--- src/rtl/viterbi_frame_ctrl_if.sv ---
// Bus between the frame sequencer and its payload source, encoder, channel and decoder.
// The master modport is the sequencer's view; the slave modport is the environment's view.
interface viterbi_frame_ctrl_if;
    logic        start_i;
    logic        busy_o;
    logic        done_o;
    logic        bit_req_o;
    logic        bit_i;
    logic        enable_encoder_o;
    logic        encoder_i_o;
    logic        valid_encoder_i;
    logic [1:0]  err_inj_o;
    logic        enable_decoder_o;
    logic        decoder_i;
    logic [15:0] sym_err_ct_o;
    logic [15:0] bit_err_ct_o;

    modport master (
        input  start_i, bit_i, valid_encoder_i, decoder_i,
        output busy_o, done_o, bit_req_o, enable_encoder_o, encoder_i_o,
               err_inj_o, enable_decoder_o, sym_err_ct_o, bit_err_ct_o
    );

    modport slave (
        output start_i, bit_i, valid_encoder_i, decoder_i,
        input  busy_o, done_o, bit_req_o, enable_encoder_o, encoder_i_o,
               err_inj_o, enable_decoder_o, sym_err_ct_o, bit_err_ct_o
    );
endinterface

--- src/rtl/viterbi_frame_ctrl.sv ---
// Frame sequencer: feeds payload plus flush tail to the encoder, schedules channel errors
// per symbol, and scores decoder output against a delayed reference copy of the payload.
module viterbi_frame_ctrl #(
    parameter int unsigned FRAME_LEN = 256,
    parameter int unsigned TAIL      = 2,
    parameter int unsigned DEC_LAT   = 32,
    parameter int unsigned N         = 5,
    parameter int unsigned ERR_START = 27,
    parameter int unsigned ERR_LEN   = 4,
    parameter int unsigned ERR_LIMIT = 256,
    parameter logic [1:0]  ERR_MASK  = 2'b01
) (
    input logic                  clk,
    input logic                  rst_n,
    viterbi_frame_ctrl_if.master bus
);
    typedef enum logic [2:0] {S_IDLE, S_PAYLOAD, S_TAIL, S_DRAIN, S_DONE} state_e;

    localparam logic [15:0] FRAME_LAST  = 16'(FRAME_LEN - 1);
    localparam logic [15:0] TAIL_LAST   = 16'(TAIL - 1);
    localparam logic [15:0] DRAIN_LAST  = 16'(DEC_LAT - 1);
    localparam logic [16:0] MASK_WEIGHT = 17'(ERR_MASK[0]) + 17'(ERR_MASK[1]);

    state_e               state_q, state_d;
    logic [15:0]          cnt_q, cnt_d;
    logic [15:0]          sym_idx_q, sym_idx_d;
    logic [15:0]          sym_err_q, sym_err_d;
    logic [15:0]          bit_err_q, bit_err_d;
    logic [DEC_LAT-1:0]   pipe_vld_q, pipe_vld_d;
    logic [DEC_LAT-1:0]   pipe_bit_q, pipe_bit_d;
    logic                 en_dec_q;

    logic        busy, done, bitReq, encEnable, encBit, payloadCycle;
    logic        startAccept, inject, mismatch;
    logic [31:0] winPos;
    logic [16:0] symSum;

    always_ff @(posedge clk or negedge rst_n) begin
        if (!rst_n) begin
            state_q <= S_IDLE;
            cnt_q   <= '0;
        end else begin
            state_q <= state_d;
            cnt_q   <= cnt_d;
        end
    end

    // cnt runs 0..FRAME_LEN-1 in PAYLOAD, then restarts and runs continuously
    // through TAIL and DRAIN so DRAIN ends DEC_LAT cycles after the last payload bit.
    always_comb begin
        state_d = state_q;
        cnt_d   = cnt_q;
        case (state_q)
            S_IDLE: begin
                if (bus.start_i) begin
                    state_d = S_PAYLOAD;
                    cnt_d   = '0;
                end
            end
            S_PAYLOAD: begin
                if (cnt_q == FRAME_LAST) begin
                    cnt_d   = '0;
                    state_d = (TAIL == 0) ? S_DRAIN : S_TAIL;
                end else begin
                    cnt_d = cnt_q + 16'd1;
                end
            end
            S_TAIL: begin
                cnt_d = cnt_q + 16'd1;
                if (cnt_q == TAIL_LAST) state_d = S_DRAIN;
            end
            S_DRAIN: begin
                cnt_d = cnt_q + 16'd1;
                if (cnt_q == DRAIN_LAST) state_d = S_DONE;
            end
            S_DONE:  state_d = S_IDLE;
            default: state_d = S_IDLE;
        endcase
    end

    always_comb begin
        busy      = 1'b1;
        done      = 1'b0;
        bitReq    = 1'b0;
        encEnable = 1'b0;
        encBit    = 1'b0;
        case (state_q)
            S_IDLE:    busy = 1'b0;
            S_PAYLOAD: begin
                bitReq    = 1'b1;
                encEnable = 1'b1;
                encBit    = bus.bit_i;
            end
            S_TAIL:    encEnable = 1'b1;
            S_DONE:    done = 1'b1;
            default:   ;
        endcase
    end

    assign payloadCycle = (state_q == S_PAYLOAD);
    assign startAccept  = (state_q == S_IDLE) && bus.start_i;

    assign winPos = 32'(sym_idx_q[N-1:0]);
    assign inject = bus.valid_encoder_i && busy && (32'(sym_idx_q) < ERR_LIMIT)
                    && (winPos >= ERR_START) && (winPos < ERR_START + ERR_LEN);

    assign mismatch = pipe_vld_q[DEC_LAT-1] && (pipe_bit_q[DEC_LAT-1] != bus.decoder_i);
    assign symSum   = {1'b0, sym_err_q} + MASK_WEIGHT;

    always_comb begin
        sym_idx_d  = sym_idx_q;
        sym_err_d  = sym_err_q;
        bit_err_d  = bit_err_q;
        pipe_vld_d = (pipe_vld_q << 1) | DEC_LAT'(payloadCycle);
        pipe_bit_d = (pipe_bit_q << 1) | DEC_LAT'(payloadCycle && bus.bit_i);
        if (startAccept) begin
            sym_idx_d  = '0;
            sym_err_d  = '0;
            bit_err_d  = '0;
            pipe_vld_d = '0;
            pipe_bit_d = '0;
        end else begin
            if (busy && bus.valid_encoder_i) sym_idx_d = sym_idx_q + 16'd1;
            if (inject) sym_err_d = symSum[16] ? 16'hFFFF : symSum[15:0];
            if (mismatch && (bit_err_q != 16'hFFFF)) bit_err_d = bit_err_q + 16'd1;
        end
    end

    always_ff @(posedge clk or negedge rst_n) begin
        if (!rst_n) begin
            sym_idx_q  <= '0;
            sym_err_q  <= '0;
            bit_err_q  <= '0;
            pipe_vld_q <= '0;
            pipe_bit_q <= '0;
            en_dec_q   <= 1'b0;
        end else begin
            sym_idx_q  <= sym_idx_d;
            sym_err_q  <= sym_err_d;
            bit_err_q  <= bit_err_d;
            pipe_vld_q <= pipe_vld_d;
            pipe_bit_q <= pipe_bit_d;
            en_dec_q   <= bus.valid_encoder_i;
        end
    end

    assign bus.busy_o           = busy;
    assign bus.done_o           = done;
    assign bus.bit_req_o        = bitReq;
    assign bus.enable_encoder_o = encEnable;
    assign bus.encoder_i_o      = encBit;
    assign bus.err_inj_o        = inject ? ERR_MASK : 2'b00;
    assign bus.enable_decoder_o = en_dec_q;
    assign bus.sym_err_ct_o     = sym_err_q;
    assign bus.bit_err_ct_o     = bit_err_q;
endmodule

--- src/flat_wrapper.sv ---
// flat-port wrapper written by rule: the top's interface ports become plain ports
module viterbi_frame_ctrl_flat 
#(
    parameter int unsigned FRAME_LEN = 256,
    parameter int unsigned TAIL      = 2,
    parameter int unsigned DEC_LAT   = 32,
    parameter int unsigned N         = 5,
    parameter int unsigned ERR_START = 27,
    parameter int unsigned ERR_LEN   = 4,
    parameter int unsigned ERR_LIMIT = 256,
    parameter logic [1:0]  ERR_MASK  = 2'b01
)
  (clk, rst_n, bus_start_i, bus_bit_i, bus_valid_encoder_i, bus_decoder_i, bus_busy_o, bus_done_o, bus_bit_req_o, bus_enable_encoder_o, bus_encoder_i_o, bus_err_inj_o, bus_enable_decoder_o, bus_sym_err_ct_o, bus_bit_err_ct_o);
  viterbi_frame_ctrl_if bus_i ();
  input logic clk;
  input logic rst_n;
  input wire logic [$bits(bus_i.start_i)-1:0] bus_start_i;
  input wire logic [$bits(bus_i.bit_i)-1:0] bus_bit_i;
  input wire logic [$bits(bus_i.valid_encoder_i)-1:0] bus_valid_encoder_i;
  input wire logic [$bits(bus_i.decoder_i)-1:0] bus_decoder_i;
  output wire logic [$bits(bus_i.busy_o)-1:0] bus_busy_o;
  output wire logic [$bits(bus_i.done_o)-1:0] bus_done_o;
  output wire logic [$bits(bus_i.bit_req_o)-1:0] bus_bit_req_o;
  output wire logic [$bits(bus_i.enable_encoder_o)-1:0] bus_enable_encoder_o;
  output wire logic [$bits(bus_i.encoder_i_o)-1:0] bus_encoder_i_o;
  output wire logic [$bits(bus_i.err_inj_o)-1:0] bus_err_inj_o;
  output wire logic [$bits(bus_i.enable_decoder_o)-1:0] bus_enable_decoder_o;
  output wire logic [$bits(bus_i.sym_err_ct_o)-1:0] bus_sym_err_ct_o;
  output wire logic [$bits(bus_i.bit_err_ct_o)-1:0] bus_bit_err_ct_o;
  assign bus_i.start_i = bus_start_i;
  assign bus_i.bit_i = bus_bit_i;
  assign bus_i.valid_encoder_i = bus_valid_encoder_i;
  assign bus_i.decoder_i = bus_decoder_i;
  assign bus_busy_o = bus_i.busy_o;
  assign bus_done_o = bus_i.done_o;
  assign bus_bit_req_o = bus_i.bit_req_o;
  assign bus_enable_encoder_o = bus_i.enable_encoder_o;
  assign bus_encoder_i_o = bus_i.encoder_i_o;
  assign bus_err_inj_o = bus_i.err_inj_o;
  assign bus_enable_decoder_o = bus_i.enable_decoder_o;
  assign bus_sym_err_ct_o = bus_i.sym_err_ct_o;
  assign bus_bit_err_ct_o = bus_i.bit_err_ct_o;
  viterbi_frame_ctrl #(.FRAME_LEN(FRAME_LEN), .TAIL(TAIL), .DEC_LAT(DEC_LAT), .N(N), .ERR_START(ERR_START), .ERR_LEN(ERR_LEN), .ERR_LIMIT(ERR_LIMIT), .ERR_MASK(ERR_MASK)) u_core (.clk(clk), .rst_n(rst_n), .bus(bus_i));
endmodule
--- config.mk ---
export PLATFORM = ihp-sg13g2
export DESIGN_NAME = viterbi_frame_ctrl_flat
export DESIGN_NICKNAME = d
export VERILOG_FILES = /design/src/rtl/viterbi_frame_ctrl_if.sv /design/src/rtl/viterbi_frame_ctrl.sv /design/src/flat_wrapper.sv
export SDC_FILE = /design/constraint.sdc
export NUM_CORES = 1
export LEC_CHECK = 0
export ABC_AREA = 1
export BUFFER_PORTS_ARGS = -buffer_cell sg13g2_buf_2
export CORE_MARGIN = 18
export CORE_UTILIZATION = 45
export DETAILED_ROUTE_END_ITERATION = 8
export MAX_ROUTING_LAYER = Metal4
export PLACE_DENSITY = 0.74
export SLEW_MARGIN = 20
export SYNTH_ARGS = -nofsm -noshare
export SYNTH_HDL_FRONTEND = slang
export SYNTH_SLANG_ARGS = --single-unit
export TNS_END_PERCENT = 20
--- constraint.sdc ---
create_clock -name clk -period 2.4 [get_ports clk]
set_input_delay 0.12 -clock clk [delete_from_list [all_inputs] [get_ports clk]]
set_output_delay 0.12 -clock clk [all_outputs]
set_load 0.03 [all_outputs]
### Word level (Yosys, flattened, before mapping)

Cells that the tools add are included.

* $add $sub $neg: 4
* mux-type cells: 23
* equality and inequality tests: 13
* $lt $le $gt $ge: 3
* bitwise logic cells: 2
* reductions and logical operators: 17

Operator list (number)
* 16-bit 2-to-1 mux: 9
* 32-bit 2-to-1 mux: 2
* 32-bit by 1-bit OR with 32-bit output: 2
* 16-bit by 1-bit adder with 16-bit output, second input constant: 3
* 16-bit one-hot mux with 3 select lines: 1
* 16-bit by 1-bit adder with 17-bit output, second input constant: 1
* 16-bit by 1-bit == test with 1-bit output, second input constant: 1
* 16-bit by 5-bit == test with 1-bit output, second input constant: 1
* 16-bit by 8-bit == test with 1-bit output, second input constant: 1
* 16-bit by 9-bit less-than comparator with 1-bit output, second input constant: 1
* 16-bit != test, second input constant: 1
* 3-bit 2-to-1 mux: 4
* 3-bit one-hot mux with 4 select lines: 1
* 1-bit logical AND: 8
* 3-bit by 2-bit == test with 1-bit output, second input constant: 2
* 1-bit 2-to-1 mux: 6
* 2-bit nonzero test: 3
* 5-bit greater-or-equal comparator, second input constant: 1
* 5-bit less-than comparator, second input constant: 1
* 2-bit by 1-bit != test with 1-bit output, second input constant: 2
* 2-bit != test, second input constant: 2
* 4-bit AND reduction: 1
* 2-bit OR reduction: 2
* 3-bit by 1-bit == test with 1-bit output, second input constant: 1
* 5 further kinds: 5

* bits of input ports: 6
* word-level logic and storage cells: 70
* flip-flop bits (word level): 132
* output and inout bits: 40

### Depth between registers and ports, before layout

Gate-level depths: netlist (run 1).

* depth in word-level cells: 8
* gate-level depth with buffers: 15

### Worst setup path after synthesis (run 1)

No wires, ideal clock.

* path kind: register to register
* start point: register u_core.sym_err_q[0] (netlist: u_core.bus.sym_err_ct_o[0])
* end point: register u_core.sym_err_q[0] (netlist: u_core.bus.sym_err_ct_o[0])
* arrival time: 1.730 ns
* library setup time: 0.118 ns
* cell stages (with the launch flop): 16
* buffers on the path: 1
* path slack: 0.552 ns
* cell sequence: dfrbpq_1 nand3_1 nor2_2 nand2_2 nor2_2 nand2_2 nor2_2 nand3_1 nor2_2 nand3_1 nor3_2 nand2_2 buf_8 nand2_2 nand2_2 nand2_2

* longest elaborated chain between the ends: 4

Ends and longest elaborated chain
* start, declared: RTL line viterbi_frame_ctrl.sv:27 `logic [15:0] sym_err_q, sym_err_d;`
* start signal, assigned: RTL line viterbi_frame_ctrl.sv:139 `sym_err_q <= sym_err_d;`
* 16-bit by 1-bit adder with 17-bit output: RTL line viterbi_frame_ctrl.sv:108 `assign symSum = {1'b0, sym_err_q} + MASK_WEIGHT;`
* 16-bit 2-to-1 mux (2 in a row): RTL line viterbi_frame_ctrl.sv:124 `if (inject) sym_err_d = symSum[16] ? 16'hFFFF : symSum[15:0];`
* 16-bit 2-to-1 mux: RTL line viterbi_frame_ctrl.sv:116 `if (startAccept) begin`

Every way passes these cells. The select of a mux whose other input is x is not followed.
A chain may end at the register's enable or synchronous reset.

### Final worst setup path (run 1)

* start point: register u_core.sym_err_q[0] (netlist: u_core.bus.sym_err_ct_o[0])
* end point: register u_core.sym_err_q[1] (netlist: u_core.bus.sym_err_ct_o[1])

Same word-level chain as after synthesis.

==> results.cfg, run 1 <==
[run_status]
status = complete, but fails checks
violations = max-fanout violations

[flow_run]
drv_cap = 0

[logic_synthesis]
synth_ff_type = dfrbpq_1
synth.distinct_cells = 26
synthesis.area_um2 = 10500
seq_area_frac_synth_pct = 61.57
syn-instance-count = 597
synthMuxAreaShare_pct = 0
netlist_top_cells_count = dfrbpq_1 (132), nand2_1 (85), nor2b_1 (67)
yosysWarnings = 1
synth-xor-area-share_pct = 1.935
yosys.area_share.simple_pct = 28.62
synth_comb_area_leader = simple AND/OR/NAND/NOR gates
yosysTopAreaCell = dfrbpq_1
synth_compound_area_share_pct = 2.902
syn_nets = 603
yosysTopAreaCellShare_pct = 61.57
synth_area_leaders = dfrbpq_1 (62%), nand2_1 (5.9%), nor2b_1 (5.8%)
yosys_register_bits = 132
yosysMostFrequentCell = dfrbpq_1
syn_avg_cell_area_um2 = 17.59

[grt]
grt_max_degree = 17
grt_pass1_wl_um = 26950
grt_util_all_layers_pct = 8.870
gr-total-overflow = 0
grt_pass1_vias = 4299
antenna_found_initial = 0

[timing]
finalMaxSlewViolations = 0
worst_slew_pin_slew_ns = 0.3953
setup_viol = 0
finalClockSkew_ns = 0.008658
min_period_over_period_pct = 89.88
drv_fanout = 1
setup_tns_ns = 0
rsz0062_at_grt = false
hold_viol = 0
relSlewSlack_pct = 84.23
max_freq_ghz = 0.4636
period_minus_slack_ns = 2.157

[die]
core_um2 = 23010
initial_core_util_pct = 45.65
rows = 40
nWellTaps = 0
die_height_um = 188.8
die_x_um = 188.8
dieArea_um2 = 35640
ios = 46

[clock_tree]
cts_buffers = 49
clockBufferDepth = 3
clock_latency_ns = 0.36
cts-htree-levels = 5
clock-sinks = 132
path_clk_slew_ns = 0.02
cts_root_buf = buf_8
cts_tree = built

[setup_path]
crit_top_cell = nand2_2
required_ns = 2.65
slowest_stage = dfrbpq_1
rrSetupSlack_ns = 0.24
crit_path_max_incr_delay_ns = 0.25
worst_ep_arrival_time_ns = 2.40
start_kind = flip-flop
cp-end-kind = flip-flop
crit_chain = nand3_1, nor2_2, nand2_2, nor2_2, nand2_2, nor2_2, nand3_1, nor2_2, nand3_1, nor3_2, nand2_2, buf_1, nand2_2, nand2_2, nand2_2
crit_fanout = 8
worstSetupPathType = flip-flop to flip-flop

[routing]
drt_iter0_drc = 316
routed_via_density = 5.817
ant_nets = 0
totalWireLength_um = 16510
route.detailed.drc = 0
dr.pass1.iters = 4
post_drt_wl_per_cell_um = 22.84
via_count = 4206

[placement]
port_buffers = 44
routabilityCongestion = 0.6535
placed_area_um2 = 11020
dp_hpwl_um = 11740

[power]
peakVddDrop_mv = 5.350
finalPower_mw = 6.116
p_per_area_nw_per_um2 = 484.7
leakagePower_nw = 746.2

[cells_and_area]
nets = 727
drive_gt1_share_pct = 19.78
fin_area_um2 = 12620
syn2layout_area_growth_pct = 20.12
multi_input_area_um2 = 3518
seqCellArea_um2 = 6467
num-fill-cells = 1187
n_antenna_cell = 0

[min_path]
hp-class = input port to flip-flop
placed cells by master (no fill, tap or decap), types with 8 or more instances in the layout:
cell type | Yosys | layout
a21oi_1 | 19 | 19
buf_1 | 17 | 44
buf_16 | 0 | 16
buf_2 | 1 | 47
buf_8 | 4 | 33
dfrbpq_1 | 132 | 132
inv_1 | 53 | 57
nand2_1 | 85 | 84
nand2_2 | 36 | 37
nand2b_1 | 11 | 11
nand3_1 | 26 | 26
nand4_1 | 8 | 8
nor2_1 | 52 | 52
nor2b_1 | 67 | 67
nor3_1 | 35 | 35
o21ai_1 | 13 | 13
xnor2_1 | 12 | 12
path summary, 6_finish.rpt:
| path | from | endpoint | depth (start not counted) |
|---|---|---|---|
| hold reg to reg | u_core.pipe_bit_q[12] | u_core.pipe_bit_q[13] | 1 |
| hold / removal | bus_valid_encoder_i | u_core.bus.enable_decoder_o | 2 |
| setup / recovery | u_core.bus.sym_err_ct_o[0] | u_core.bus.sym_err_ct_o[1] | 15 |
| max in group asynchronous | rst_n | u_core.sym_idx_q[4] | 5 |
| setup reg to reg | u_core.bus.sym_err_ct_o[0] | u_core.bus.sym_err_ct_o[1] | 15 |
| min in group asynchronous | rst_n | u_core.pipe_vld_q[26] | 2 |
area by class of cell:
class,instances,area share (%)
tie,1,0.05752
inverter,53,2.286
timing repair buffer,95,6.428
clock buffer,49,11.92
multi-input combinational,389,27.88
sequential,132,51.25
clock inverter,4,0.1726
registers in the layout (all words and copies together), names as in the netlist:
name and cells:
u_core.bus.enable_decoder_o 1, u_core.pipe_bit_q 32, u_core.bus.sym_err_ct_o 16, u_core.pipe_vld_q 32, u_core.sym_idx_q 16, u_core.cnt_q 16
u_core.state_q 3, u_core.bus.bit_err_ct_o 16
where the power goes:
group	switching, mW	internal, mW
logic	0.158	0.0882
registers	0.0420	3.06
clock network	0.796	1.98
routing by layer:
| metal | GRT usage, % | wire length, µm | vias up |
|---|---|---|---|
| Metal1 | - | - | 2256 |
| Metal2 | 16.45 | 8900 | 1896 |
| Metal4 | 0 | 286 | 0 |
| Metal5 | - | 0 | - |
| Metal3 | 9.863 | 7326 | 54 |
stage by stage:
stage | setup slack (ns) | utilization (%) | hold WS (ns) | std cells
5_1_grt | 0.04122 | 54.84 | 0.2095 | 723
6_report | 0.2429 | 54.84 | 0.2371 | 723
4_1_cts | 0.1568 | 54.83 | 0.2030 | 723
3_3_place_gp | 0.4397 | 47.91 | 0.2171 | 666
2_1_floorplan | 0.5523 | - | 0.1522 | 597
3_5_place_dp | 0.2887 | 47.91 | 0.2169 | 666
worst max-delay path, delay by kind of cell (launching register included):
family	cells	cell delay (ns)
buffers and inverters	1	0.23
DFF	1	0.25
and+or+nand+nor	14	1.57
kinds of logic after synthesis:
logic type | count (synthesis)
simple gates | 342
flops | 132
buf+inv | 75
compound gates | 33
xor+xnor | 14
other cells | 1
repair_timing:
action                                  4_1_cts  5_1_grt
hold buffers                                  4        0
setup buffers                                 0        0
endpoints found under the hold margin         6        0
gates resized for setup                       0        1
endpoints found under the setup margin        0        1
No activity file was read; power rests on OpenSTA's default activity.
==> run 2: changes to the inputs <==
==> constraint.sdc (replaced) <==
create_clock -name clk -period 2.4 [get_ports clk]
set_input_delay 0 -clock clk [delete_from_list [all_inputs] [get_ports clk]]
set_output_delay 0 -clock clk [all_outputs]
set_load 0.03 [all_outputs]
==> run 2 against run 1 <==
  * The flow still finishes with violations (max-fanout violations)
  * Sequential cell count unchanged
  * First-iteration DRC count decreased by 26%
  * Clock power barely moved
  * Cell count did not move
  * Core utilization about the same
  * Highest routed layer unchanged
  * Global-route usage is 0.16 points higher
  * Critical path depth unchanged
  * Largest power group unchanged
  * Final area about the same
  * Setup slack gained 0.017 ns
==> results.cfg, run 2 (synthesized netlist as in run 1, its figures left out) <==
[setup_path]
required_ns = 2.65
worstSetupPathType = flip-flop to flip-flop
worst_ep_arrival_time_ns = 2.39
cp-end-kind = flip-flop
start_kind = flip-flop
crit_fanout = 8
rrSetupSlack_ns = 0.26

[routing]
drt_iter0_drc = 234
post_drt_wl_per_cell_um = 22.77
ant_nets = 0
via_count = 4236
totalWireLength_um = 16460
route.detailed.drc = 0
routed_via_density = 5.859
dr.pass1.iters = 4

[timing]
finalMaxSlewViolations = 0
setup_tns_ns = 0
hold_viol = 0
worst_slew_pin_slew_ns = 0.4023
finalClockSkew_ns = 0.01015
setup_viol = 0
rsz0062_at_grt = false
relSlewSlack_pct = 83.96
min_period_over_period_pct = 89.16
period_minus_slack_ns = 2.140
drv_fanout = 1
max_freq_ghz = 0.4673

[power]
leakagePower_nw = 742.0
p_per_area_nw_per_um2 = 485.2
peakVddDrop_mv = 6.414

[clock_tree]
path_clk_slew_ns = 0.02
clockBufferDepth = 3
cts_setup_buffers = 0
cts-htree-levels = 5
cts_tree = built
cts_root_buf = buf_8
clock-sinks = 132
clock_latency_ns = 0.37
cts_buffers = 49

[run_status]
violations = max-fanout violations
status = complete, but fails checks

[grt]
grt_util_all_layers_pct = 9.033
grt_pass1_vias = 4436
antenna_found_initial = 0
grt_max_degree = 17
gr-total-overflow = 0
grt_pass1_wl_um = 27530

[placement]
dp_hpwl_um = 11490
routabilityCongestion = 0.6511
port_buffers = 44

[cells_and_area]
utilization_pct = 54.82
n_antenna_cell = 0
drive_gt1_share_pct = 19.50
syn2layout_area_growth_pct = 20.07
final_common_cell = dfrbpq_1
layout_common_cells = dfrbpq_1 (132), nand2_1 (85), nor2b_1 (67)
nets = 727
num-fill-cells = 1198
largestRegisters = u_core.pipe_bit_q x32, u_core.pipe_vld_q x32

[die]
die_x_um = 188.8
nWellTaps = 0
die_height_um = 188.8
dieArea_um2 = 35640
ios = 46
core_um2 = 23010
initial_core_util_pct = 45.65
rows = 40

[flow_run]
drv_cap = 0

[min_path]
hp-class = input port to flip-flop
## run 2: cell count changes in the layout (fill, tap and decap cells not counted)
cell / before / now
nand2_1: 84 / 85
buf_2: 47 / 46
nand2_2: 37 / 36
buf_1: 44 / 45
## run 2: repair_timing
item                       in CTS  in global routing
hold buffers                    4                  0
gates resized for setup         0                  0
hold endpoints to repair       11                  0
setup endpoints to repair       0                  0
## run 2: final cells by class
cell class	instances	area, µm²	area share [%]
clock buffers	49	1504	11.93
clock inverters	4	21.77	0.1726
inverters	53	288.5	2.287
multi-input cells	389	3514	27.87
flip-flops and latches	132	6467	51.27
tie cells	1	7.258	0.05755
repair buffers	95	809.2	6.416
## run 2: worst max-delay path, stage by stage, from the launching register on
cell and delay [ns]:
dfrbpq_1 0.25, nand3_1 0.18, nor2_2 0.11, nand2_2 0.07
nor2_2 0.09, nand2_2 0.08, nor2_2 0.09, nand3_1 0.17
nor2_2 0.12, nand3_1 0.20, nor3_2 0.15, nand2_2 0.15
buf_1 0.22, nand2_2 0.06, nand2_2 0.05, nand2_2 0.03
## run 2: power by group
group	switching, mW	internal [mW]	total, mW
clock network	0.804	1.98	2.78
registers	0.0417	3.06	3.10
logic	0.152	0.0882	0.241
## run 2: per-layer routing
metal   vias up  wire [µm]  part of all wire (%)  track usage, %
Metal4        0        330                   2.0               0
Metal3       66       7173                    44           9.891
Metal1     2259          -                     -               -
Metal5        -          0                     0               -
Metal2     1911       8957                    54           16.95
## run 2: worst paths after layout
kind | start | endpoint | cells after the start
max | u_core.bus.sym_err_ct_o[0] | u_core.bus.sym_err_ct_o[2] | 15
min | bus_valid_encoder_i | u_core.bus.enable_decoder_o | 2
max reg2reg | u_core.bus.sym_err_ct_o[0] | u_core.bus.sym_err_ct_o[2] | 15
min reg2reg | u_core.pipe_bit_q[4] | u_core.pipe_bit_q[5] | 1
max in group asynchronous | rst_n | u_core.bus.sym_err_ct_o[9] | 6
min in group asynchronous | rst_n | u_core.pipe_bit_q[7] | 3
## run 2: per-stage QoR
step	power (mW)	cells	setup WS [ns]	hold WS (ns)	cell area [µm²]
final	6.119	723	0.2603	0.1084	12610
after detailed placement	3.358	666	0.2803	0.09837	11020
after global placement	3.345	666	0.4250	0.09733	11020
after global routing	6.287	723	0.02654	0.09688	12610
after floorplan	3.273	597	0.5523	0.03223	10500
after CTS	6.150	723	0.2283	0.08122	12610
==> run 3: changes to the inputs <==
- RECOVER_POWER: not set -> 25
==> run 3 against run 2 <==
  * The flow still finishes with violations (max-fanout violations)
  * Total power hardly changed
  * Die area is the same
  * Count of clock-buffer cells in the layout unchanged
==> results.cfg, run 3 (synthesized netlist as in run 1, its figures left out) <==
[placement]
routabilityCongestion = 0.6511
dp_hpwl_um = 11490
placed_cells = 666
port_buffers = 44

[clock_tree]
clockBufferDepth = 3
cts_tree = built
post_cts_resized = 0
cts-htree-levels = 5
cts_setup_buffers = 0
path_clk_slew_ns = 0.02
cts_root_buf = buf_8
cts_buffers = 49
clock_latency_ns = 0.37
clock-sinks = 132

[setup_path]
cp-startpoint = u_core.bus.sym_err_ct_o[0]
rrSetupSlack_ns = 0.27
cp-end-kind = flip-flop
crit_end = u_core.bus.sym_err_ct_o[2]
reg2regPathDepth = 15
crit_fanout = 8
worst_ep_arrival_time_ns = 2.38
worstSetupPathType = flip-flop to flip-flop
start_kind = flip-flop
required_ns = 2.65
reg2reg_from = u_core.bus.sym_err_ct_o[0]
worst_r2r_endpoint = u_core.bus.sym_err_ct_o[2]

[power]
power.share.clock_pct = 45.4
leakagePower_nw = 742.4
p_per_area_nw_per_um2 = 485.6
intPower_mw = 5.119
finalPower_mw = 6.116
pwr-share-seq_pct = 50.6
peakVddDrop_mv = 6.413
switching_share_pct = 16.29
netSwitchingPower_mw = 0.9961
pwr-share-comb_pct = 3.9

[routing]
routed_via_density = 5.870
ant_nets = 0
post_drt_wl_per_cell_um = 22.74
drt_iter0_drc = 228
dr.pass1.iters = 4
totalWireLength_um = 16440
via_count = 4244
route.detailed.drc = 0

[flow_run]
drv_cap = 0

[timing]
finalClockSkew_ns = 0.01015
max_freq_ghz = 0.4693
hold_viol = 0
relSlewSlack_pct = 84.29
finalMaxSlewViolations = 0
setup_tns_ns = 0
period_minus_slack_ns = 2.131
setup_viol = 0
worst_slew_pin_slew_ns = 0.3939
fin_hold_ws_ns = 0.1084
rsz0062_at_grt = false
drv_fanout = 1
min_period_over_period_pct = 88.79

[die]
die_height_um = 188.8
initial_core_util_pct = 45.65
ios = 46
rows = 40
core_um2 = 23010
nWellTaps = 0
dieArea_um2 = 35640
die_x_um = 188.8

[grt]
grt_util_all_layers_pct = 9.033
gr-total-overflow = 0
grt_pass1_vias = 4436
grt_max_degree = 17
grt_pass1_wl_um = 27530
antenna_found_initial = 0

[cells_and_area]
n_antenna_cell = 0
stdcell_count = 723
drive_gt1_share_pct = 18.12
largestRegisters = u_core.pipe_bit_q x32, u_core.pipe_vld_q x32
utilization_pct = 54.74
nets = 727
syn2layout_area_growth_pct = 19.90
final_common_cell = dfrbpq_1
layout_common_cells = dfrbpq_1 (132), nand2_1 (85), nor2b_1 (67)

[run_status]
violations = max-fanout violations
status = complete, but fails checks

[min_path]
hp-class = input port to flip-flop
==> run 3: cell types whose count changed in the layout (fill, tap and decap cells not counted) <==
cell,before,now
buf_2,46,36
buf_1,45,55
==> run 3: how the worst min path moves through the flow <==
stage / startpoint / to / slack (ns) / cells past startpoint
3_5_place_dp: bus_valid_encoder_i / u_core.bus.enable_decoder_o / 0.1 / 1
4_1_cts: bus_valid_encoder_i / u_core.bus.enable_decoder_o / 0.08 / 2
5_1_grt: bus_valid_encoder_i / u_core.bus.enable_decoder_o / 0.1 / 2
3_3_place_gp: bus_valid_encoder_i / u_core.bus.enable_decoder_o / 0.1 / 1
2_1_floorplan: bus_valid_encoder_i / u_core.bus.enable_decoder_o / 0.03 / 0
6_report: bus_valid_encoder_i / u_core.bus.enable_decoder_o / 0.11 / 2
==> run 3: area by class of cell <==
| type | count | area, µm² |
|---|---|---|
| clock buffers | 49 | 1504 |
| clock inverters | 4 | 21.77 |
| fillers | 1200 | 10410 |
| inverters | 53 | 288.5 |
| multi-input cells | 389 | 3514 |
| flip-flops and latches | 132 | 6467 |
| tie cells | 1 | 7.258 |
| repair buffers | 95 | 791.1 |
==> run 3: critical path, stage by stage, from the launching register on <==
cell and delay [ns]:
dfrbpq_1 0.25, nand3_1 0.18, nor2_2 0.11, nand2_2 0.08
nor2_2 0.08, nand2_2 0.08, nor2_2 0.09, nand3_1 0.17
nor2_2 0.12, nand3_1 0.20, nor3_2 0.15, nand2_2 0.15
buf_1 0.22, nand2_2 0.06, nand2_2 0.05, nand2_2 0.03
==> run 3: power groups by stage <==
stage / Clock, mW / Sequential [mW] / Combinational [mW]
after global placement: 0 / 3.11 / 0.232
after floorplan: 0 / 3.14 / 0.136
after CTS: 2.81 / 3.10 / 0.244
final: 2.78 / 3.10 / 0.240
after global routing: 2.92 / 3.10 / 0.266
after detailed placement: 0 / 3.12 / 0.239
==> run 3: repair_timing <==
action / in CTS / in global routing
hold endpoints to repair: 11 / 0
endpoints found under the setup margin: 0 / 0
hold buffers: 4 / 0
==> run 3: through the flow <==
stage	setup WS, ns	cell area [µm²]
final	0.2690	12590
after global routing	0.02654	12590
after CTS	0.2283	12610
after detailed placement	0.2803	11020
after global placement	0.4250	11020
after floorplan	0.5523	10500
==> run 3: routing by layer <==
| layer | track usage, % | up-vias | routed length [µm] |
|---|---|---|---|
| Metal1 | - | 2258 | - |
| Metal2 | 16.95 | 1923 | 9007 |
| Metal3 | 9.891 | 63 | 7151 |
| Metal4 | 0 | 0 | 286 |
| Metal5 | - | - | 0 |
